File: src/rtl/ad9837_spi_tx.sv
// AD9837 3-wire SPI loader: full init after reset, then rewrites FREQ0 whenever freq moves.
// One cycle from trigger to first fsync fall; words are 35*CLK_DIV cycles each; freq is never stalled.
module ad9837_spi_tx #(
  parameter int CLK_DIV = 4
) (
  input  logic        clk,
  input  logic        reset,
  input  logic [27:0] freq,
  output logic        sclk,
  output logic        sdata,
  output logic        fsync,
  output logic        busy,
  output logic        done
);

  localparam int CW = $clog2(2 * CLK_DIV + 1);
  localparam logic [CW-1:0] PH  = CW'(CLK_DIV - 1);
  localparam logic [CW-1:0] GP  = CW'(2 * CLK_DIV - 1);
  localparam logic [CW-1:0] ONE = CW'(1);

  typedef enum logic [2:0] {IDLE, LEAD, LOW, HIGH, GAP} state_t;

  state_t        state, state_nxt;
  logic [CW-1:0] cnt, cnt_nxt;
  logic [3:0]    bit_cnt, bit_cnt_nxt;
  logic [1:0]    word_idx, word_idx_nxt;
  logic          init_pending, init_pending_nxt;
  logic [27:0]   sent, sent_nxt, shadow, shadow_nxt;
  logic          sclk_nxt, sdata_nxt, fsync_nxt, busy_nxt, done_nxt;
  logic [15:0]   cur_word, next_word, first_word;
  logic [1:0]    last_idx;

  // Word list is derived on the fly from the index; init_pending stays set for the whole init run.
  function automatic logic [15:0] word_of(input logic [1:0] idx, input logic init,
                                          input logic [27:0] sh);
    case (idx)
      2'd0:    word_of = init ? 16'h2100 : 16'h2000;
      2'd1:    word_of = {2'b01, sh[13:0]};
      2'd2:    word_of = {2'b01, sh[27:14]};
      default: word_of = 16'h2000;
    endcase
  endfunction

  assign cur_word   = word_of(word_idx, init_pending, shadow);
  assign next_word  = word_of(word_idx + 2'd1, init_pending, shadow);
  assign first_word = word_of(2'd0, init_pending, freq);
  assign last_idx   = init_pending ? 2'd3 : 2'd2;

  always_ff @(posedge clk or posedge reset) begin
    if (reset) begin
      state        <= IDLE;
      cnt          <= '0;
      bit_cnt      <= '0;
      word_idx     <= '0;
      init_pending <= 1'b1;
      sent         <= '0;
      shadow       <= '0;
      sclk         <= 1'b1;
      sdata        <= 1'b0;
      fsync        <= 1'b1;
      busy         <= 1'b0;
      done         <= 1'b0;
    end else begin
      state        <= state_nxt;
      cnt          <= cnt_nxt;
      bit_cnt      <= bit_cnt_nxt;
      word_idx     <= word_idx_nxt;
      init_pending <= init_pending_nxt;
      sent         <= sent_nxt;
      shadow       <= shadow_nxt;
      sclk         <= sclk_nxt;
      sdata        <= sdata_nxt;
      fsync        <= fsync_nxt;
      busy         <= busy_nxt;
      done         <= done_nxt;
    end
  end

  always_comb begin
    state_nxt        = state;
    cnt_nxt          = cnt;
    bit_cnt_nxt      = bit_cnt;
    word_idx_nxt     = word_idx;
    init_pending_nxt = init_pending;
    sent_nxt         = sent;
    shadow_nxt       = shadow;
    sclk_nxt         = sclk;
    sdata_nxt        = sdata;
    fsync_nxt        = fsync;
    busy_nxt         = busy;
    done_nxt         = 1'b0;
    case (state)
      IDLE: begin
        if (init_pending || (freq != sent)) begin
          shadow_nxt   = freq;
          word_idx_nxt = 2'd0;
          cnt_nxt      = PH;
          state_nxt    = LEAD;
          fsync_nxt    = 1'b0;
          sclk_nxt     = 1'b1;
          sdata_nxt    = first_word[15];
          busy_nxt     = 1'b1;
        end
      end
      LEAD: begin
        if (cnt != '0) cnt_nxt = cnt - ONE;
        else begin
          state_nxt   = LOW;
          cnt_nxt     = PH;
          bit_cnt_nxt = 4'd15;
          sclk_nxt    = 1'b0;
        end
      end
      LOW: begin
        if (cnt != '0) cnt_nxt = cnt - ONE;
        else begin
          state_nxt = HIGH;
          cnt_nxt   = PH;
          sclk_nxt  = 1'b1;
          // Next bit goes out on the rising edge so it settles a full phase before the fall.
          if (bit_cnt != 4'd0) sdata_nxt = cur_word[bit_cnt - 4'd1];
        end
      end
      HIGH: begin
        if (cnt != '0) cnt_nxt = cnt - ONE;
        else if (bit_cnt == 4'd0) begin
          state_nxt = GAP;
          cnt_nxt   = GP;
          fsync_nxt = 1'b1;
          sdata_nxt = 1'b0;
        end else begin
          state_nxt   = LOW;
          cnt_nxt     = PH;
          bit_cnt_nxt = bit_cnt - 4'd1;
          sclk_nxt    = 1'b0;
        end
      end
      GAP: begin
        if (cnt != '0) cnt_nxt = cnt - ONE;
        else if (word_idx == last_idx) begin
          state_nxt        = IDLE;
          done_nxt         = 1'b1;
          busy_nxt         = 1'b0;
          sent_nxt         = shadow;
          init_pending_nxt = 1'b0;
        end else begin
          state_nxt    = LEAD;
          word_idx_nxt = word_idx + 2'd1;
          cnt_nxt      = PH;
          fsync_nxt    = 1'b0;
          sdata_nxt    = next_word[15];
        end
      end
      default: state_nxt = IDLE;
    endcase
  end

endmodule
File: config.mk
export PLATFORM = ihp-sg13g2
export DESIGN_NAME = ad9837_spi_tx
export DESIGN_NICKNAME = d
export VERILOG_FILES = /design/src/rtl/ad9837_spi_tx.sv
export SDC_FILE = /design/constraint.sdc
export NUM_CORES = 1
export LEC_CHECK = 0
export BUFFER_PORTS_ARGS = -buffer_cell sg13g2_buf_2
export CORE_MARGIN = 20
export CORE_UTILIZATION = 53
export CTS_CLUSTER_DIAMETER = 30
export DETAILED_ROUTE_END_ITERATION = 8
export PLACE_DENSITY_LB_ADDON = 0.12
export SETUP_SLACK_MARGIN = 0.5
export SLEW_MARGIN = 5
export SYNTH_ARGS = -nofsm -noshare
export SYNTH_HDL_FRONTEND = slang
export SYNTH_SLANG_ARGS = --single-unit
File: constraint.sdc
create_clock -name clk -period 1.7 [get_ports clk]
set_input_delay 0.17 -clock clk [delete_from_list [all_inputs] [get_ports clk]]
set_output_delay 0.17 -clock clk [all_outputs]
set_load 0.01 [all_outputs]
==> results of run 1 <==
state kept, by name, indices dropped and copies added, names as in the netlist:
register and cells:
bit_cnt 4, busy 1, cnt 4, done 1, fsync 1, init_pending 1
sclk 1, sdata 1, sent 28, shadow 28, state 3, word_idx 2
path summary, 6_finish.rpt:
| path | start | end | slack, ns | cells after the start |
|---|---|---|---|---|
| max in group asynchronous | reset | shadow[9] | 1.08 | 4 |
| worst min register to register | fsync | fsync | 0.30 | 2 |
| worst max-delay path | sent[19] | shadow[20] | 0.37 | 8 |
| worst max register to register | sent[19] | shadow[20] | 0.37 | 8 |
| worst min-delay path | freq[0] | shadow[0] | 0.04 | 2 |
| min in group asynchronous | reset | sent[2] | 0.06 | 2 |
metal layers:
metal,share of wire,global-route usage
Metal4,0.024,0
Metal2,0.53,0.189
Metal5,0,0
Metal3,0.45,0.121
layout make-up:
| type | count | area (um^2) |
|---|---|---|
| clock buffers | 27 | 464 |
| clock inverters | 5 | 27.2 |
| fillers | 581 | 4090 |
| inverters | 13 | 72.6 |
| multi-input cells | 245 | 3050 |
| flip-flops and latches | 75 | 3680 |
| repair buffers | 104 | 1080 |
worst max-delay path: cells and delay by family (launching register included):
kind,cells,cell delay (ns)
AND/OR/NAND/NOR,5,0.59
buffers and inverters,2,0.26
multiplexers,1,0.16
flip-flops,1,0.20
report_power, final:
group | switching [mW] | internal [mW]
Clock | 0.508 | 0.784
Combinational | 0.0473 | 0.0346
Sequential | 0 | 2.36
logic make-up (layout without fill, tap and decap cells):
kind of cell,Yosys count,in the layout,share of synthesized area
AO/OA/AOI/OAI,57,57,0.0838
AND/OR/NAND/NOR,104,104,0.140
flip-flops,75,75,0.531
XOR/XNOR,27,27,0.0566
buffers and inverters,31,149,0.0396
multiplexers,57,57,0.149
cells in the final DEF (no fill, tap or decap), types with 17 or more instances in the layout:
cell type,count
dfrbpq_1,71
buf_1,60
mux2_1,57
buf_2,42
xnor2_1,24
buf_8,24
o21ai_1,20
nand3_1,17
inv_1,17
what timing repair did:
item                                    4_1_cts  5_1_grt
endpoints found under the setup margin       70       69
gates resized for setup                      27       18
setup buffers                                15       14
pin swaps                                     8        8
==> summary.txt, run 1 <==
Outcome
  – Run status: complete, but fails checks
  – Failing checks: fanout limit

Placement
  – Setup WS pre-CTS: 0.118 ns
  – I/O Buffers: 34
  – HPWL Detailed: 9.41 mm
  – Gpl congestion: 0.473
  – DP Area: 7390 um^2
  – Dpl cells: 408

Yosys
  – Synth Net Count: 381
  – Dominant cells by area after synthesis: dfrbpq_1 (53%), mux2_1 (15%), xnor2_1 (5.0%), o21ai_1 (2.6%), a21oi_1 (2.2%)
  – Synth top area share: 0.531
  – Yosys top cell by area: dfrbpq_1
  – Mapped Cells: 351
  – Top_reg_cell synth: dfrbpq_1
  – FF+latch count, synth: 75
  – Syn avg cell area: 19.7 um^2
  – Most frequent cell after synthesis: dfrbpq_1
  – Synth top cells by count: dfrbpq_1 (75), mux2_1 (57), xnor2_1 (24)
  – Yosys warning count: 1
  – Post-synthesis sequential area ratio: 0.531
  – Syn Std Cell Area: 6920 um^2
  – Synth unique cells: 32

STA
  – Worst-Margin Slew: 0.232 ns
  – Final Hold Viols: 0
  – Final WS setup: between 0.3 and 0.4 ns
  – RSZ-0062 raised after global routing: true
  – Final Cycle Share: 0.782
  – Crit path time final: 1.33 ns
  – Final clock skew: 0.00330 ns
  – Final setup vio count: 0
  – Fin Setup TNS: 0 ns
  – Final-report max-slew violation count: 0
  – Slew headroom: 0.907
  – Max-fanout violation count: 1
  – Max Clk Rate: ~750 MHz
  – Worst hold margin: between 0.03 and 0.04 ns

CTS
  – Root buffer cell: buf_4
  – Worst skew pair latency: between 0.3 and 0.4 ns
  – Clock Sinks: 75
  – H-tree lvl count: 4
  – Max clock buf depth: 2
  – CTS clk-pin slew, worst paths: 0.03 ns
  – CTS tree: done
  – Hold-fix buffers, CTS: 0
  – TritonCTS buffer count: 17

Floorplan
  – Die Height: 154 um
  – Area of the core: 12,500 um^2
  – Well Taps: 0
  – Width of the die: 154 um
  – Initial Util: 0.555
  – Full die area: 23,800 um^2
  – Ports: 35
  – Core Rows: 29

Global routing
  – Initial antenna violation count: 0
  – GRT Overall Usage: 0.0755
  – Grt ovf: 0
  – Vias in the first global route: 3,075
  – Global-route wire length before repair: 20.3 mm
  – Largest net degree at the start of global routing: 17

Detailed routing
  – DR WL Metal4: 313 um
  – WL/cell: 27.3 um
  – Final wirelength: 12.8 mm
  – Length of routed wiring on Metal2: 6.74 mm
  – Routed wl Metal3: 5.77 mm
  – DR DRC count: 0
  – Total number of vias: 2,958
  – Via/cell ratio: 6.31
  – TritonRoute pass-1 iters: 4
  – DRT iter0 DRCs: 126
  – Antenna-violating nets left: 0

Pwr
  – Power Dens Cells: roughly 440 nW/um^2
  – Leakage power: ~310 nW
  – Total power: roughly 3.7 mW
  – Worst IR drop on VDD: 7890 uV

Setup path
  – Worst Path Required: between 1.5 and 2 ns
  – Worst Path Arrival: 1.54 ns
  – Slowest cell on the critical path: dfrbpq_1
  – Worst path cell trace: nand2b_1 -> nand4_1 -> nor4_2 -> buf_2 -> nand3_1 -> nand2_2 -> buf_8 -> mux2_1
  – Crit path kind: reg -> reg
  – Crit-path max cell delay: 0.20 ns
  – CP Max Fanout: 8
  – Setup crit start kind: flip-flop
  – Setup crit end kind: flip-flop

Cells and area
  – Final layout net count: 486
  – Area Overhead vs Synth: 21.1%
  – Fin util: 0.672
  – Design Area, Final: around 8400 um^2
  – Proportion of layout cells with a drive suffix above 1: 0.205
  – Final std cells w/o fill: 469
  – Diode count: 0

Worst hold path
  – Hold crit path type: in -> reg

Flow run
  – Max Cap Viol: 0
No activity file was read; power rests on OpenSTA's default activity.
==> run 2, diff against run 1 <==
- ABC_AREA: not set -> 1
- CORE_UTILIZATION: 53 -> 54
- clock period: 1.7 -> 1.17 ns (I/O delays scaled with it)
==> run 2 against run 1 <==
Effect of this change:
- the flow finishes with violations (fanout limit, setup timing)
- count of clock-buffer cells in the layout unchanged
- final area grew 23%
- sequential cell count stayed put
- critical path type unchanged
- critical endpoint is now word_idx[1]
- largest power group unchanged
==> summary.txt, run 2 <==
Yosys
  – Post-synthesis sequential area ratio: 0.507 (-0.0237)
  – Dominant cells by area after synthesis: dfrbpq_1 (51%), nand2_1 (11%), nor2_1 (8.3%), a21oi_1 (5.3%), inv_1 (5.0%)
  – Most frequent cell after synthesis: nand2_1
  – Synth top cells by count: nand2_1 (111), nor2_1 (83), dfrbpq_1 (75)
  – FF+latch count, synth: 75 (unchanged)
  – Top_reg_cell synth: dfrbpq_1
  – Yosys top cell by area: dfrbpq_1
  – Syn Std Cell Area: 7240 um^2 (+4.7%)
  – Yosys warning count: 1 (unchanged)
  – Synth top area share: 0.507 (-0.0237)
  – Mapped Cells: 504 (+44%)
  – Synth Net Count: 534 (+40%)
  – Syn avg cell area: 14.4 um^2 (-27%)
  – Synth unique cells: 26 (-19%)

Setup path
  – CP Launch Point: sent[16]
  – Worst Path Arrival: 1.57 ns (+0.03 ns)
  – Crit path kind: reg -> reg
  – Worst Path Required: 1.39 ns (-0.52 ns)
  – Worst reg2reg startpoint: sent[16]
  – R2r worst-path depth: 10 (+2)
  – Setup crit start kind: flip-flop
  – CP Max Fanout: 4 (-4)
  – Setup crit end kind: flip-flop

CTS
  – H-tree lvl count: 4 (unchanged)
  – Max clock buf depth: 2 (unchanged)
  – CTS tree: done
  – CTS clk-pin slew, worst paths: 0.04 ns (about the same)
  – TritonCTS buffer count: 17 (unchanged)
  – Clock Sinks: 75 (unchanged)
  – Worst skew pair latency: 0.34 ns (about the same)
  – Root buffer cell: buf_4

Cells and area
  – Area Overhead vs Synth: 42.5%
  – Design Area, Final: 10,300 um^2 (+23%)
  – Area of the multi-input gates: 3410 um^2 (+12%)
  – Register area: 3700 um^2 (+0.39%)
  – Filler cells: 483 (-17%)
  – Commonest cells after routing, fill and taps aside: buf_1 (98), nand2_1 (75), dfrbpq_1 (63), inv_1 (56), nor2_2 (52)
  – Diode count: 0 (unchanged)
  – Proportion of layout cells with a drive suffix above 1: 0.362 (+0.157)
  – Final layout net count: 714 (+47%)
  – Commonest non-fill, non-tap cell in the layout: buf_1
  – Regs by FF count: sent (28), shadow (28)

Detailed routing
  – Final wirelength: 17.0 mm (+33%)
  – Antenna-violating nets left: 0 (unchanged)
  – DR DRC count: 0 (unchanged)
  – DRT iter0 DRCs: 197 (+56%)
  – TritonRoute pass-1 iters: 5 (+1)
  – Total number of vias: 4,048 (+37%)
  – WL/cell: 24.4 um (-11%)
  – Via/cell ratio: 5.81 (-7.9%)

Placement
  – I/O Buffers: 34 (unchanged)
  – Setup WS pre-CTS: -0.179 ns (-0.297 ns)
  – Gpl congestion: 0.489 (+3.4%)
  – DP Area: 8360 um^2 (+13%)
  – HPWL Detailed: 11.4 mm (+21%)

Pwr
  – Power Dens Cells: 654 nW/um^2 (+47%)
  – Total power: 6.76 mW (+81%)
  – Leakage power: 242 nW (-23%)
  – Worst IR drop on VDD: 8930 uV (+13%)

Floorplan
  – Well Taps: 0 (unchanged)
  – Width of the die: 156 um (+1.0%)
  – Ports: 35 (unchanged)
  – Die Height: 156 um (+1.0%)
  – Full die area: 24,300 um^2 (+2.0%)
  – Initial Util: 0.574 (+0.0186)
  – Area of the core: 12,600 um^2 (+1.3%)
  – Core Rows: 29 (unchanged)

STA
  – Slew headroom: 0.901 (-0.00684)
  – Final clock skew: 0.00868 ns (+0.00538 ns)
  – Final Cycle Share: 1.15 (+0.368)
  – Final-report max-slew violation count: 0 (unchanged)
  – Final WS setup: -0.175 ns (-0.546 ns)
  – Worst hold margin: 0.0194 ns (-0.0192 ns)
  – Crit path time final: 1.35 ns (+0.0161 ns)
  – Worst-Margin Slew: 0.249 ns (+0.0171 ns)
  – Max Clk Rate: 743 MHz (-1.2%)
  – RSZ-0062 raised after global routing: true
  – Final Hold Viols: 0 (unchanged)
  – Max-fanout violation count: 1 (unchanged)
  – Final setup vio count: 50 (+50)

Outcome
  – Run status: complete, but fails checks
  – Failing checks: fanout limit, setup timing

Global routing
  – Largest net degree at the start of global routing: 17 (unchanged)
  – GRT Overall Usage: 0.0950 (+0.0195)
  – Vias in the first global route: 4,087 (+33%)
  – Grt ovf: 0 (unchanged)
  – Global-route wire length before repair: 26.0 mm (+28%)
  – Initial antenna violation count: 0 (unchanged)

Flow run
  – Max Cap Viol: 0 (unchanged)

Worst hold path
  – Hold crit path type: in -> async
run 2: changes by cell type in the layout (fill, tap and decap cells not counted), sizes merged, moves of 6 or more:
cell / previous run / this run
nand2: 18 / 116
nor2: 14 / 91
buf: 131 / 199
inv: 18 / 74
mux2: 57 / 8
a21oi: 17 / 42
o21ai: 20 / 35
xnor2: 24 / 11
nand2b: 12 / 3
nand4: 10 / 2
nor4: 6 / 0
run 2: layout make-up:
| type | instances | share of cell area |
|---|---|---|
| flip-flops and latches | 75 | 0.358 |
| multi-input cells | 344 | 0.331 |
| repair buffers | 177 | 0.223 |
| clock buffers | 27 | 0.0450 |
| inverters | 69 | 0.0406 |
| clock inverters | 5 | 0.00264 |
run 2: final timing paths:
| path | endpoint | slack [ns] |
|---|---|---|
| worst max-delay path | word_idx[1] | -0.18 |
| worst min-delay path | shadow[25] | 0.02 |
| worst max register to register | word_idx[1] | -0.18 |
| worst min register to register | sent[27] | 0.29 |
| max in group asynchronous | shadow[8] | 0.75 |
| min in group clk | shadow[7] | 0.03 |
run 2: stage by stage:
step | cells | util | TNS (ns)
5_1_grt | 697 | 0.818 | -10.56
2_1_floorplan | 504 | - | 0
3_5_place_dp | 622 | 0.662 | -5.63
6_report | 697 | 0.818 | -5.68
4_1_cts | 686 | 0.791 | -2.15
3_3_place_gp | 622 | 0.662 | -4.45
run 2: kinds of logic (layout without fill, tap and decap cells):
kind of cell / Yosys count / in the layout / synth area share
buffers and inverters: 85 / 278 / 0.0814
AO/OA/AOI/OAI: 85 / 85 / 0.109
flip-flops: 75 / 75 / 0.507
AND/OR/NAND/NOR: 236 / 236 / 0.253
multiplexers: 8 / 8 / 0.0200
XOR/XNOR: 15 / 15 / 0.0301
run 2: what timing repair did:
| item | 4_1_cts | 5_1_grt |
|---|---|---|
| setup buffers | 28 | 10 |
| gates cloned | 0 | 0 |
| hold buffers | 4 | 1 |
| endpoints found under the hold margin | 4 | 1 |
| gates resized for setup | 124 | 38 |
| setup endpoints to repair | 80 | 80 |
| pin swaps | 28 | 21 |
run 2: where the power goes:
part / total [mW] / switching (mW) / internal, mW
Clock: 1.88 / 0.745 / 1.14
Sequential: 4.07 / 0.191 / 3.88
Combinational: 0.801 / 0.472 / 0.329
run 2: worst max-delay path, stage by stage (launching register included):
cell and delay, ns:
dfrbpq_2 0.19, xor2_1 0.12, nor3_1 0.14, buf_2 0.12
nand2_2 0.06, nor2_2 0.07, buf_1 0.08, nand3_1 0.16
nand4_1 0.16, nand2_1 0.09, nand2_1 0.04
run 2: layer usage:
layer | global-route usage | up-vias | routed length (um)
Metal5 | 0 | - | 13
Metal4 | 0.00400 | 2 | 950
Metal1 | - | 2027 | -
Metal3 | 0.144 | 162 | 7000
Metal2 | 0.244 | 1857 | 9050
==> run 3, diff against run 2 <==
==> constraint.sdc (replaced) <==
create_clock -name clk -period 1.17 [get_ports clk]
set_input_delay 0 -clock clk [delete_from_list [all_inputs] [get_ports clk]]
set_output_delay 0 -clock clk [all_outputs]
set_load 0.01 [all_outputs]
==> run 3 against run 2 <==
Effect of this change:
- highest routed layer is now Metal4
- largest cell class unchanged
- register-to-register slack about the same
- the flow still finishes with violations (fanout limit, setup timing)
- final area up 3.0%
- critical endpoint is now cnt[2]
- routed wire length up 3.3%
==> summary.txt, run 3 (synthesis results as in run 2) <==
Outcome
  – Run status: complete, but fails checks
  – Failing checks: fanout limit, setup timing

Pwr
  – Leakage power: 238 nW (-1.6%)
  – Seq pwr share: 0.601 (-0.002)
  – P_sw: 1.39 mW (-1.3%)
  – Power Dens Cells: 637 nW/um^2 (-2.7%)
  – Internal Dissipation: 5.38 mW (+0.57%)
  – Sw Share: 0.205 (-0.00303)
  – Worst IR drop on VDD: 12,700 uV (+43%)
  – Total power: 6.77 mW (+0.19%)
  – Share of total power in the clock network: 0.276 (-0.003)
  – Gate power share: 0.123 (+0.004)

STA
  – Slew headroom: 0.902 (+0.00177)
  – Final WS setup: -0.173 ns (+0.00223 ns)
  – Final clock skew: 0.00663 ns (-0.00205 ns)
  – Final setup vio count: 41 (-18%)
  – Worst-Margin Slew: 0.245 ns (-0.00445 ns)
  – Max-fanout violation count: 1 (unchanged)
  – Fin Setup TNS: -3.20 ns (+2.48 ns)
  – Final-report max-slew violation count: 0 (unchanged)
  – Final Hold Viols: 0 (unchanged)
  – Max Clk Rate: 745 MHz (+0.17%)
  – Crit path time final: 1.34 ns (-0.00223 ns)
  – Final Cycle Share: 1.15 (-0.00190)
  – RSZ-0062 raised after global routing: true

Detailed routing
  – DR DRC count: 0 (unchanged)
  – DRT iter0 DRCs: 260 (+32%)
  – TritonRoute pass-1 iters: 4 (-1)
  – WL/cell: 24.9 um (+2.0%)
  – Antenna-violating nets left: 0 (unchanged)
  – Via/cell ratio: 5.79 (-0.25%)
  – Total number of vias: 4,090 (+1.0%)
  – Final wirelength: 17.6 mm (+3.3%)

Global routing
  – Vias in the first global route: 4,008 (-1.9%)
  – Grt ovf: 0 (unchanged)
  – GRT Overall Usage: 0.0957 (+0.000663)
  – Global-route wire length before repair: 26.1 mm (+0.11%)
  – Largest net degree at the start of global routing: 17 (unchanged)
  – Initial antenna violation count: 0 (unchanged)

Setup path
  – Slowest cell on the critical path: dfrbpq_2
  – Setup crit end kind: flip-flop
  – Worst Path Arrival: 1.54 ns (-0.03 ns)
  – Worst path cell trace: nor3_2 -> buf_1 -> buf_1 -> buf_1 -> buf_1 -> buf_1 -> buf_1 -> o21ai_1 -> a22oi_1 -> nand2_1 -> o21ai_1
  – Worst Path Required: 1.37 ns (-0.02 ns)
  – CP Max Fanout: 2 (-2)
  – Crit path kind: reg -> reg
  – Most used cell, CP: buf_1
  – Setup crit start kind: flip-flop
  – Crit-path max cell delay: 0.19 ns (about the same)

CTS
  – Worst skew pair latency: 0.34 ns (about the same)
  – H-tree lvl count: 4 (unchanged)
  – Max clock buf depth: 2 (unchanged)
  – Clock Sinks: 75 (unchanged)
  – TritonCTS buffer count: 17 (unchanged)
  – Root buffer cell: buf_4
  – CTS clk-pin slew, worst paths: 0.03 ns (about the same)
  – CTS tree: done

Placement
  – Gpl congestion: 0.486 (-0.59%)
  – HPWL Detailed: 10.9 mm (-3.8%)
  – I/O Buffers: 34 (unchanged)
  – DP Area: 8230 um^2 (-1.6%)
  – Dpl cells: 591 (-5.0%)

Floorplan
  – Core Rows: 29 (unchanged)
  – Initial Util: 0.574 (unchanged)
  – Ports: 35 (unchanged)
  – Width of the die: 156 um (unchanged)
  – Area of the core: 12,600 um^2 (unchanged)
  – Well Taps: 0 (unchanged)
  – Die Height: 156 um (unchanged)
  – Full die area: 24,300 um^2 (unchanged)

Cells and area
  – Commonest cells after routing, fill and taps aside: buf_1 (90), nand2_1 (71), inv_1 (57), dfrbpq_1 (57), nor2_2 (50)
  – Diode count: 0 (unchanged)
  – Proportion of layout cells with a drive suffix above 1: 0.365 (+0.00389)
  – Final layout net count: 724 (+1.4%)
  – Regs by FF count: sent (28), shadow (28)
  – Final std cells w/o fill: 706 (+1.3%)
  – Area Overhead vs Synth: 46.8%
  – Design Area, Final: 10,600 um^2 (+3.0%)
  – Commonest non-fill, non-tap cell in the layout: buf_1

Worst hold path
  – Hold crit path type: in -> async

Flow run
  – Max Cap Viol: 0 (unchanged)
run 3: changes by cell type in the layout (fill, tap and decap cells not counted), moves of 2 or more:
cell | before | now
buf_1 | 98 | 90
nor2_2 | 52 | 50
nor2_1 | 39 | 41
dfrbpq_2 | 12 | 18
a21oi_1 | 18 | 12
dlygate4sd3_1 | 5 | 30
nand2_1 | 75 | 71
buf_2 | 44 | 40
buf_8 | 42 | 38
nand2_2 | 41 | 45
dfrbpq_1 | 63 | 57
a21oi_2 | 24 | 30
run 3: routing by layer:
metal	GRT usage	routed length [um]	vias to the layer above	share of wire
Metal1	-	-	2043	-
Metal2	0.250	9300	1889	0.53
Metal3	0.145	7290	158	0.41
Metal4	0.000572	987	0	0.056
Metal5	0	0	-	0
run 3: timing repair:
action / CTS / global route
setup buffers: 43 / 11
pin swaps: 37 / 31
setup endpoints to repair: 75 / 77
hold buffers: 29 / 1
resized for setup: 98 / 60
hold endpoints to repair: 31 / 1
run 3: worst paths after layout:
check                           start          to  slack, ns  depth (start not counted)
max                            cnt[0]      cnt[2]      -0.17                         11
min                             reset     sent[5]       0.08                          4
max reg2reg                    cnt[0]      cnt[2]      -0.17                         11
min reg2reg                shadow[12]    sent[12]       0.29                          2
max in group asynchronous       reset  shadow[22]       0.75                          4
min in group clk             freq[16]  shadow[16]       0.22                          4
run 3: layout make-up:
| cell class | count | area, um^2 |
|---|---|---|
| flip-flops and latches | 75 | 3710 |
| multi-input cells | 344 | 3460 |
| repair buffers | 187 | 2560 |
| fillers | 417 | 2000 |
| clock buffers | 26 | 457 |
| inverters | 69 | 417 |
| clock inverters | 5 | 27.2 |
run 3: critical path, delay by kind of cell, from the launching register on:
kind | cells | cell delay, ns
AOI/OAI and AO/OA | 3 | 0.25
buffers and inverters | 6 | 0.55
and+or+nand+nor | 2 | 0.21
DFF | 1 | 0.19
run 3: per-stage QoR:
stage | hold WS (ns) | util | setup WS [ns]
3_3_place_gp | 0.186 | 0.652 | -0.0856
3_5_place_dp | 0.186 | 0.652 | -0.110
6_report | 0.0783 | 0.842 | -0.173
4_1_cts | -0.154 | 0.804 | -0.0488
2_1_floorplan | 0.102 | - | 0.0596
5_1_grt | 0.0670 | 0.842 | -0.274
run 3: power by group through the flow:
stage / sequential, mW / combinational [mW] / clock, mW
3_3_place_gp: 4.07 / 0.648 / 0
2_1_floorplan: 4.01 / 0.466 / 0
6_report: 4.07 / 0.832 / 1.87
4_1_cts: 4.05 / 0.760 / 1.88
5_1_grt: 4.10 / 0.919 / 1.99
3_5_place_dp: 4.07 / 0.665 / 0
